$ cat src/rtl/mem_interface_unit.sv
// Memory interface unit: MAR/MDR holder and wait-state access sequencer for the 512 x 32 main memory.
// Optional address bounds check is enabled by defining MEM_BOUNDS_CHECK_EN.
module mem_interface_unit #(
  parameter int DATA_W      = 32,
  parameter int ADDR_W      = 9,
  parameter int WAIT_CYCLES = 1
) (
  input  logic              clk,
  input  logic              clr,
  input  logic [DATA_W-1:0] bus_in,
  input  logic              mar_in,
  input  logic              mdr_in,
  input  logic              rd_req,
  input  logic              wr_req,
  output logic [DATA_W-1:0] mdr_out,
  output logic              busy,
  output logic              done,
  output logic              addr_err,
  output logic [ADDR_W-1:0] mem_addr,
  output logic [DATA_W-1:0] mem_datain,
  output logic              mem_write,
  input  logic [DATA_W-1:0] mem_dataout
);

  typedef enum logic [1:0] {
    ST_IDLE   = 2'd0,
    ST_WAIT   = 2'd1,
    ST_ACCESS = 2'd2,
    ST_DONE   = 2'd3
  } state_t;

  localparam logic [3:0] WAIT_LOAD = (WAIT_CYCLES == 0) ? 4'd0 : 4'(WAIT_CYCLES - 1);

  state_t            state_r, state_next_s;
  logic [3:0]        cnt_r, cnt_next_s;
  logic              op_wr_r, op_wr_next_s;
  logic              err_r, err_next_s;
  logic [DATA_W-1:0] mar_r, mar_next_s;
  logic [DATA_W-1:0] mdr_r, mdr_next_s;
  logic [DATA_W-1:0] mar_load_s;
  logic              req_s;
  logic              oob_s;

  // A request in the same cycle as a MAR load must see the freshly loaded address
  assign mar_load_s = mar_in ? bus_in : mar_r;
  assign req_s      = rd_req | wr_req;

`ifdef MEM_BOUNDS_CHECK_EN
  assign oob_s    = |mar_load_s[DATA_W-1:ADDR_W];
  assign addr_err = (state_r == ST_DONE) & err_r;
`else
  logic unused_s;
  assign oob_s    = 1'b0;
  assign addr_err = 1'b0;
  assign unused_s = ^{mar_r[DATA_W-1:ADDR_W], err_r};
`endif

  // Next-state and register-update logic for the access sequencer
  always_comb begin
    state_next_s = state_r;
    cnt_next_s   = cnt_r;
    op_wr_next_s = op_wr_r;
    err_next_s   = err_r;
    mar_next_s   = mar_r;
    mdr_next_s   = mdr_r;
    case (state_r)
      ST_IDLE: begin
        mar_next_s = mar_load_s;
        if (mdr_in) begin
          mdr_next_s = bus_in;
        end else begin
          mdr_next_s = mdr_r;
        end
        err_next_s = 1'b0;
        if (req_s) begin
          op_wr_next_s = wr_req;
          if (oob_s) begin
            err_next_s   = 1'b1;
            state_next_s = ST_DONE;
          end else if (WAIT_CYCLES == 0) begin
            state_next_s = ST_ACCESS;
          end else begin
            cnt_next_s   = WAIT_LOAD;
            state_next_s = ST_WAIT;
          end
        end else begin
          state_next_s = ST_IDLE;
        end
      end
      ST_WAIT: begin
        if (cnt_r == 4'd0) begin
          state_next_s = ST_ACCESS;
        end else begin
          cnt_next_s = cnt_r - 4'd1;
        end
      end
      ST_ACCESS: begin
        // Read data is asynchronous, so it is already valid for the whole access cycle
        if (!op_wr_r) begin
          mdr_next_s = mem_dataout;
        end else begin
          mdr_next_s = mdr_r;
        end
        state_next_s = ST_DONE;
      end
      ST_DONE: begin
        err_next_s   = 1'b0;
        state_next_s = ST_IDLE;
      end
      default: begin
        state_next_s = ST_IDLE;
      end
    endcase
  end

  // State and datapath registers with synchronous clear
  always_ff @(posedge clk) begin
    if (clr) begin
      state_r <= ST_IDLE;
      cnt_r   <= 4'd0;
      op_wr_r <= 1'b0;
      err_r   <= 1'b0;
      mar_r   <= '0;
      mdr_r   <= '0;
    end else begin
      state_r <= state_next_s;
      cnt_r   <= cnt_next_s;
      op_wr_r <= op_wr_next_s;
      err_r   <= err_next_s;
      mar_r   <= mar_next_s;
      mdr_r   <= mdr_next_s;
    end
  end

  // clr gates the strobe so a clear during ACCESS cannot commit a partial write
  assign mem_write  = (state_r == ST_ACCESS) & op_wr_r & ~clr;
  assign busy       = (state_r != ST_IDLE);
  assign done       = (state_r == ST_DONE);
  assign mem_addr   = mar_r[ADDR_W-1:0];
  assign mem_datain = mdr_r;
  assign mdr_out    = mdr_r;

endmodule

$ cat config.mk
export PLATFORM = asap7
export DESIGN_NAME = mem_interface_unit
export DESIGN_NICKNAME = d
export VERILOG_FILES = /design/src/rtl/mem_interface_unit.sv
export SDC_FILE = /design/constraint.sdc
export NUM_CORES = 1
export LEC_CHECK = 0
export ABC_AREA = 0
export BUFFER_PORTS_ARGS = -buffer_cell BUFx2_ASAP7_75t_R
export CORE_MARGIN = 0.5
export CORE_UTILIZATION = 53
export CORNER = WC
export DETAILED_ROUTE_END_ITERATION = 8
export PLACE_DENSITY = 0.87
export SLEW_MARGIN = 5
export SYNTH_ARGS = -nofsm -noshare
export SYNTH_HDL_FRONTEND = slang
export SYNTH_SLANG_ARGS = --single-unit
$ cat constraint.sdc
# times in ps, capacitances in fF
create_clock -name clk -period 527 [get_ports clk]
set_input_delay 0 -clock clk [delete_from_list [all_inputs] [get_ports clk]]
set_output_delay 0 -clock clk [all_outputs]
set_load 10 [all_outputs]
Word-level counts from Yosys, hierarchy flattened
Cells that the tools add are included.
Word-level totals
  logic and storage cells: 36
  output and inout port bits: 77
  flip-flop bits (word level): 48
  bits in latches: 0
  memory bits (read-only): 0
  memories kept: 0
  input port bits: 70
  memory bits (writable): 0
Operators by class
  $mul: 0
  mux-type cells: 9
  equality and inequality tests: 8
  order comparisons: 0
  div/mod/pow operators: 0
  reduce and logical (&&, ||, !) cells: 9
  bitwise operators: 4
  add/sub/neg operators: 1
  shift operators: 0
Operator list (count)
  $mux 32: 2
  $pmux 32 s2: 1
  $ne 2x2->1 const B: 5
  $mux 4: 2
  $pmux 2 s4: 1
  $pmux 4 s2: 1
  $reduce_and 3->1: 2
  $reduce_bool 2->1: 3
  $eq 2x2->1 const B: 2
  $logic_not 4->1: 1
  $reduce_and 2->1: 2
  $sub 4x1->4 const B: 1
  $and 1x1->1: 2
  $eq 2x1->1 const B: 1
  $logic_not 2->1: 1
  $mux 2: 1
  $mux 1: 1
  $not 1->1: 1
  $or 1x1->1: 1

Logic depth before layout (Yosys ltp)
Gate-level depths: netlist (run 1).
  word-level depth: 3
  mapped depth: 7
  gate-level depth less buffers: 4

Least setup slack after synthesis (run 1)
No wires, ideal clock.
  kind: register to register
  from: reg state_r[1]
  to: reg mdr_r[9] (netlist: mdr_out[9])
  cell stages (with the launch flop): 8
  path buffers: 3
  library setup time: 26.9 ps
  data required time: 500.1 ps
  data arrival time: 338.3 ps
  setup slack: 161.9 ps
  cells stage by stage: DFFHQNx1 > BUFx6f > AND2x2 > AO21x2 > NAND2x1 > BUFx2 > OA211x2 > BUFx6f
Between the ends
  word-level cells in the longest chain between the ends: 3
  elaborated cells on any way between the ends: 7
  classes of those cells: eq/ne (3); mux (1); reduce/logical (3)
RTL lines
  start: declaration: RTL line 34  | state_t state_r, state_next_s;
  start signal: assignment: RTL line 126  | state_r <= state_next_s;
  $eq 2x2->1 / $logic_not 2->1 (equally long branches): RTL line 66  | case (state_r)
  $ne 2x2->1 (no line) / $reduce_bool 2->1 (equally long branches)
  $reduce_and 3->1 (no line)
  end signal: assignment: RTL line 131  | mdr_r <= mdr_next_s;
  end: declaration: RTL line 39  | logic [DATA_W-1:0] mdr_r, mdr_next_s;
Parallel ways exist; a longest one is shown, timed or not.
A chain may end at the register's enable or synchronous reset.

Worst setup path after layout (run 1)
  from: reg state_r[1]
  to: reg mdr_r[25] (netlist: mdr_out[25])
The elaborated chain is that of the path after synthesis.

==> Flow_metrics.wiki, run 1 <==
{| class="wikitable"
! Metric !! Value
|-
| Relative contribution of combinational cells to total power || 64.2%
|-
| Leakage power figure || around 660 nW
|-
| Min cycle time layout || about 500 ps
|-
| WP data required || around 590 ps
|-
| Minimum setup slack after placement || 73.8 ps
|-
| Number of global-route vias before repair || 3477
|-
| Top achievable clock speed || between 2000 and 2500 MHz
|-
| Number of clock sinks || 48
|-
| Fraction of layout cells with a size suffix above 1 || 55.6%
|-
| CTS tree || done
|-
| DIE AREA || approximately 100 µm²
|-
| Antenna Violating Nets Remaining || 0
|-
| Synth Net Count || 452
|-
| Later-pin clock latency in the skew report || 85 ps
|-
| DRC violations left || 0
|-
| Post_cts resized || 0
|-
| CP Launch Type || flip-flop
|-
| Sw Ratio || ~50%
|-
| Number of distinct standard cells referenced by the synthesized netlist || 25
|-
| Unrepaired setup endpoints after global routing || false
|-
| Final core utilization || ~66%
|-
| Area of the placeable core || between 80 and 90 µm²
|-
| Clock-pin slew on the worst setup and hold paths || a little under 70 ps
|-
| Number of standard-cell rows in the floorplan || 33
|-
| Final hold violation count || 0
|-
| Clock skew || roughly 9.8 ps
|-
| Sort of element at the end of the critical path || flip-flop
|-
| Fin Setup TNS || 0 ps
|-
| Portion of total power attributed to sequential cells || 25.5%
|-
| Warnings, synthesis || 1
|-
| First-pass GRT wire length || about 1500 µm
|-
| CP max-delay cell || DFFHQNx1_ASAP7_75t_R
|-
| Final total power || ~0.52 mW
|-
| # H-tree levels || 2
|-
| Number of top-level design ports || around 150
|-
| DRT iter0 DRCs || around 100
|-
| Router iterations before antenna repair || 2
|-
| Die span in x || a little over 10 µm
|-
| Endpoints failing setup || 0
|-
| Number of nets in the final layout || slightly below 600
|-
| Final cell count without fillers || between 500 and 600
|-
| Part of the cycle the worst path needs || between 90% and 100%
|-
| Post-DR wirelength/cell || between 1.5 and 2 µm
|-
| Gpl congestion || 0.531
|-
| Clock Power Share || about a tenth
|-
| Hold buffers post-CTS || 56
|-
| Worst slew margin relative to its limit || 15.9%
|-
| Overall Global Routing Usage || 11.6%
|-
| Post-synthesis cell area || 43.5 µm²
|-
| Max Cap Violations || 0
|-
| Post-synthesis to final-layout area growth || 22.3%
|-
| Category of the critical setup timing path || reg -> reg
|-
| Series of cell instances along the critical path || INVx2 > NAND2x1 > BUFx5 > AO21x1 > BUFx2 > OA211x2
|-
| Via count normalized by instance count || around 6.6
|-
| Via count || 3830
|-
| Die Y-Extent || a little over 10 µm
|-
| VDD IR max || around 0.0027 V
|-
| Placed Cells || approximately 500
|-
| Root Driver || BUFx2_ASAP7_75t_R
|-
| Power per unit of standard cell area || 9860 mW/mm²
|-
| Cell count after synthesis || 382
|-
| Switching Power || 0.263 mW
|-
| Starting utilization of the core area || 54.1%
|-
| Critical path's largest stage delay || approximately 130 ps
|-
| Number of port buffers || between 100 and 150
|-
| Max Slew Vio Count || 0
|-
| Register bit total from synthesis || 48
|-
| Crit path max fanout || 23
|-
| Sequential share of the synthesized area || between 30% and 40%
|-
| Fin worst setup slack || 28.2 ps
|-
| Path class of the lowest-slack min-delay path || in -> reg
|-
| Wire length after detailed routing || roughly 1000 µm
|-
| Gr ovfl total || 0
|-
| Sum of net half-perimeters after detailed placement || roughly 670 µm
|-
| Number of diodes || 0
|-
| Status || finished, final reports clean
|-
| Slew at the pin closest to its max-slew limit || 269 ps
|-
| Post-CTS setup buffers || 0
|-
| Synth Area per Inst || ~0.11 µm²
|-
| Num CTS Buffers || 5
|-
| Maximum number of pins on one net before global-route repair || 69
|-
| Worst EP arrival || around 560 ps
|-
| Bufs on Longest Clock Path || 2
|-
| Design internal power || roughly 0.26 mW
|}
==> cells in the final DEF, fill, tap and decap left out, drive strengths merged <==
cell / instances
BUF: 235
AO21: 76
INV: 51
DFFHQN: 48
OA211: 42
AND3: 35
NAND2: 5
OR3: 4
NOR2: 3
AND2: 3
OA21: 2
AND5: 2
AOI21: 2
AND4: 2
OAI21: 1
AOI211: 1
OR4: 1
TIELO: 1
==> logic make-up (layout without fill, tap and decap cells) <==
| logic type | count (synthesis) | after routing | share of synthesized area [%] |
|---|---|---|---|
| and+or+nand+nor | 55 | 55 | 11.3 |
| DFF | 48 | 48 | 32.2 |
| AOI/OAI and AO/OA | 124 | 124 | 28.3 |
| other | 1 | 1 | 0.101 |
| buffers and inverters | 154 | 286 | 28.2 |
==> per-layer routing <==
| layer | wire length, µm | GRT usage, % | share of wire, % |
|---|---|---|---|
| M2 | 317 | 24.4 | 32 |
| M4 | 118 | 3.41 | 12 |
| M7 | 0 | 0 | 0 |
| M6 | 0 | 0 | 0 |
| M5 | 60 | 4.85 | 6.0 |
| M3 | 508 | 23.8 | 51 |
==> critical path: cells and delay by family, from the launching register on <==
family	cells	cell delay, ps
flip-flops	1	127
AO/OA/AOI/OAI	2	75
buffers and inverters	3	174
AND/OR/NAND/NOR	1	94
==> layout make-up <==
cell class / instances / area [µm²]
inverters: 51 / 2.25
tie cells: 1 / 0.0437
flip-flops and latches: 48 / 14.0
repair buffers: 227 / 16.7
clock buffers: 8 / 0.991
well taps: 66 / 1.92
multi-input cells: 179 / 17.2
fillers: 415 / 27.2
==> flip-flops by register name, summed over array words and instances, names as in the netlist <==
register	cells
mar_r	9
mdr_out	32
state_r	2
op_wr_r	1
cnt_r	4
==> Yosys cell counts, drive strengths merged <==
library cell | count | area share [%]
AND2 | 3 | 0.60
AND3 | 35 | 7.0
AND4 | 2 | 0.50
AND5 | 2 | 0.54
AO21 | 76 | 15
AOI21 | 2 | 0.54
AOI211 | 1 | 0.40
BUF | 103 | 23
DFFHQN | 48 | 32
INV | 51 | 5.2
NAND2 | 5 | 1.0
NOR2 | 3 | 0.60
OA21 | 2 | 0.47
OA211 | 42 | 11
OAI21 | 1 | 0.27
OR3 | 4 | 0.80
OR4 | 1 | 0.23
TIELO | 1 | 0.10
==> power by group through the flow <==
stage,clock network [mW],registers [mW],logic (mW)
finish,0.0541,0.134,0.337
global route,0.0559,0.135,0.346
CTS,0.0538,0.134,0.333
detailed placement,0,0.138,0.325
global placement,0,0.137,0.322
floorplan,0,0.135,0.334
==> path summary, 6_finish.rpt <==
path                                       from     endpoint  slack (ps)  cells after the start
worst min-delay path            mem_dataout[30]  mdr_out[30]           2                      4
worst max-delay path                 state_r[1]  mdr_out[25]          28                      6
worst min register to register         cnt_r[2]     cnt_r[2]         102                      1
worst max register to register       state_r[1]  mdr_out[25]          28                      6
==> stage by stage <==
stage	hold slack, ps	cell area [µm²]
3_3_place_gp	33.4	46.7
2_1_floorplan	13.2	43.5
4_1_cts	0.703	51.7
6_report	2.35	53.2
3_5_place_dp	33.3	46.7
5_1_grt	-0.0308	53.2
(Power assumes the default switching activity.)
==> inputs of run 2 (changes only) <==
- GPL_TIMING_DRIVEN: default -> 0
- HOLD_SLACK_MARGIN: default -> 6.0
==> Flow_metrics.wiki, run 2 (synthesized netlist as in run 1, its figures left out) <==
{| class="wikitable"
! Metric !! Value
|-
| Status || finished, final reports clean
|-
| Die Y-Extent || 10.1 µm
|-
| Most frequent cells in the layout || BUFx2_ASAP7_75t_R, AO21x1_ASAP7_75t_R, INVx1_ASAP7_75t_R
|-
| Fin Setup TNS || 0 ps
|-
| Router iterations before antenna repair || 3
|-
| Worst reg2reg startpoint || state_r[0]
|-
| Via count || approximately 4000
|-
| Crit path max fanout || 10
|-
| Gpl congestion || between 0.5 and 0.6
|-
| Starting utilization of the core area || a little over half
|-
| DRT iter0 DRCs || 81
|-
| Number of nets in the final layout || roughly 650
|-
| Post-CTS setup buffers || 0
|-
| Worst slew margin relative to its limit || between 70% and 80%
|-
| Leakage power figure || 863 nW
|-
| Total number of cells along the worst setup path || 7
|-
| Sort of element at the end of the critical path || output port
|-
| Placed instance area || around 56 µm²
|-
| Series of cell instances along the critical path || BUFx6f > INVx2 > NAND2x1 > BUFx2 > OR3x1 > INVx1 > BUFx2
|-
| Critical path's largest stage delay || 94 ps
|-
| Worst setup slack for register-to-register paths || ~110 ps
|-
| Antenna Violating Nets Remaining || 0
|-
| CTS tree || done
|-
| Gr ovfl total || 0
|-
| Clock-pin slew on the worst setup and hold paths || 67 ps
|-
| Final hold violation count || 0
|-
| Post-DR wirelength/cell || 1.59 µm
|-
| Number of port buffers || 143
|-
| Number of standard-cell rows in the floorplan || 33
|-
| Minimum setup slack after placement || between 100 and 150 ps
|-
| WP data required || 527 ps
|-
| # H-tree levels || 2
|-
| Via count normalized by instance count || between 6 and 7
|-
| Category of the critical setup timing path || reg -> out
|-
| Number of buffer and inverter instances along the worst setup path || 5
|-
| Max reg flops || 32
|-
| Root Driver || BUFx2_ASAP7_75t_R
|-
| Clock skew || between 8 and 9 ps
|-
| Power per unit of standard cell area || 9750 mW/mm²
|-
| Worst EP arrival || 477 ps
|-
| Area of the placeable core || roughly 80 µm²
|-
| Endpoints failing setup || 0
|-
| Final cell count without fillers || about 650
|-
| Setup crit end || mem_write
|-
| Slew at the pin closest to its max-slew limit || ~95 ps
|-
| Worst R2R End || cnt_r[3]
|-
| Fraction of layout cells with a size suffix above 1 || 60.7%
|-
| VDD IR max || 0.00287 V
|-
| Fin worst setup slack || 49.5 ps
|-
| Final core utilization || 75.3%
|-
| Sum of net half-perimeters after detailed placement || approximately 760 µm
|-
| Number of top-level design ports || 147
|-
| Post-synthesis to final-layout area growth || 39.0%
|-
| Cell count of the worst reg-to-reg path || 8
|-
| CP max-delay cell || DFFHQNx1_ASAP7_75t_R
|-
| Wire length after detailed routing || 1030 µm
|-
| Die span in x || approximately 10 µm
|-
| Most common cell after layout, fill and taps aside || BUFx2_ASAP7_75t_R
|-
| Path class of the lowest-slack min-delay path || in -> reg
|-
| Max Cap Violations || 0
|-
| Design Area, Final || approximately 60 µm²
|-
| Maximum number of pins on one net before global-route repair || 15
|-
| Bufs on Longest Clock Path || 2
|-
| DRC violations left || 0
|-
| Final total power || between 0.5 and 0.6 mW
|-
| Number of clock sinks || 48
|-
| Min cycle time layout || between 400 and 500 ps
|-
| Kind of cell adding the most delay to the critical path || buffers and inverters
|-
| Num CTS Buffers || 5
|-
| Overall Global Routing Usage || 11.8%
|-
| Startpoint of the lowest-slack hold path || bus_in[29]
|-
| First-pass GRT wire length || 1550 µm
|-
| Most numerous cell on the critical path || BUFx2_ASAP7_75t_R
|-
| Number of diodes || 0
|-
| Unrepaired setup endpoints after global routing || false
|-
| Start point of the critical path || state_r[1]
|-
| Part of the cycle the worst path needs || ~91%
|-
| Number of global-route vias before repair || 3719
|-
| Placed Cells || 591
|-
| Top achievable clock speed || approximately 2100 MHz
|-
| DIE AREA || slightly above 100 µm²
|-
| Later-pin clock latency in the skew report || between 80 and 90 ps
|-
| CP Launch Type || flip-flop
|-
| Max Slew Vio Count || 0
|-
| Post-Route Hold Slack || approximately 12 ps
|}
## run 2: cell types whose count changed in the layout (fill, tap and decap cells not counted)
cell	delta
BUFx5_ASAP7_75t_R	+3
BUFx3_ASAP7_75t_R	+2
DFFHQNx1_ASAP7_75t_R	+1
BUFx4_ASAP7_75t_R	+1
DFFHQNx3_ASAP7_75t_R	-1
BUFx2_ASAP7_75t_R	+34
BUFx6f_ASAP7_75t_R	+29
## run 2: how the worst min path moves through the flow
stage / end / slack (ps) / depth (start not counted)
finish: mdr_out[29] / 12 / 4
global route: cnt_r[1] / 6 / 5
CTS: cnt_r[1] / 6 / 5
detailed placement: op_wr_r / 27 / 2
global placement: op_wr_r / 26 / 2
floorplan: op_wr_r / 13 / 2
## run 2: where the power goes
group,internal (mW),leakage (nW),switching [mW]
Clock,0.0266,17.4,0.0265
Sequential,0.124,134,0.00777
Combinational,0.162,711,0.242
Total,0.312,863,0.276
## run 2: what timing repair did
action                    4_1_cts  5_1_grt
hold buffers                   21       29
resized for setup               0        0
hold endpoints to repair       15       29
## run 2: layout make-up
cell class | instances | area [µm²]
Fill cell | 431 | 19.9
Sequential cell | 48 | 14.0
Timing Repair Buffer | 193 | 14.1
Tie cell | 1 | 0.0437
Buffer | 103 | 10.0
Inverter | 51 | 2.25
Tap cell | 66 | 1.92
Clock buffer | 8 | 0.991
Multi-Input combinational cell | 179 | 17.2
## run 2: tightest hold or removal path, stage by stage
cell	delay, ps
BUFx2_ASAP7_75t_R	23
AO21x1_ASAP7_75t_R	32
OA211x2_ASAP7_75t_R	49
BUFx6f_ASAP7_75t_R	26
## run 2: layer usage
layer | share of wire [%] | routed length, µm | vias to the layer above | track usage [%]
M3 | 50 | 512 | 327 | 25.0
M5 | 6.0 | 62 | 0 | 3.92
M1 | - | - | 1607 | -
M2 | 32 | 334 | 1954 | 24.4
M7 | 0 | 0 | - | 0
M6 | 0 | 0 | 0 | 0
M4 | 12 | 120 | 102 | 3.74
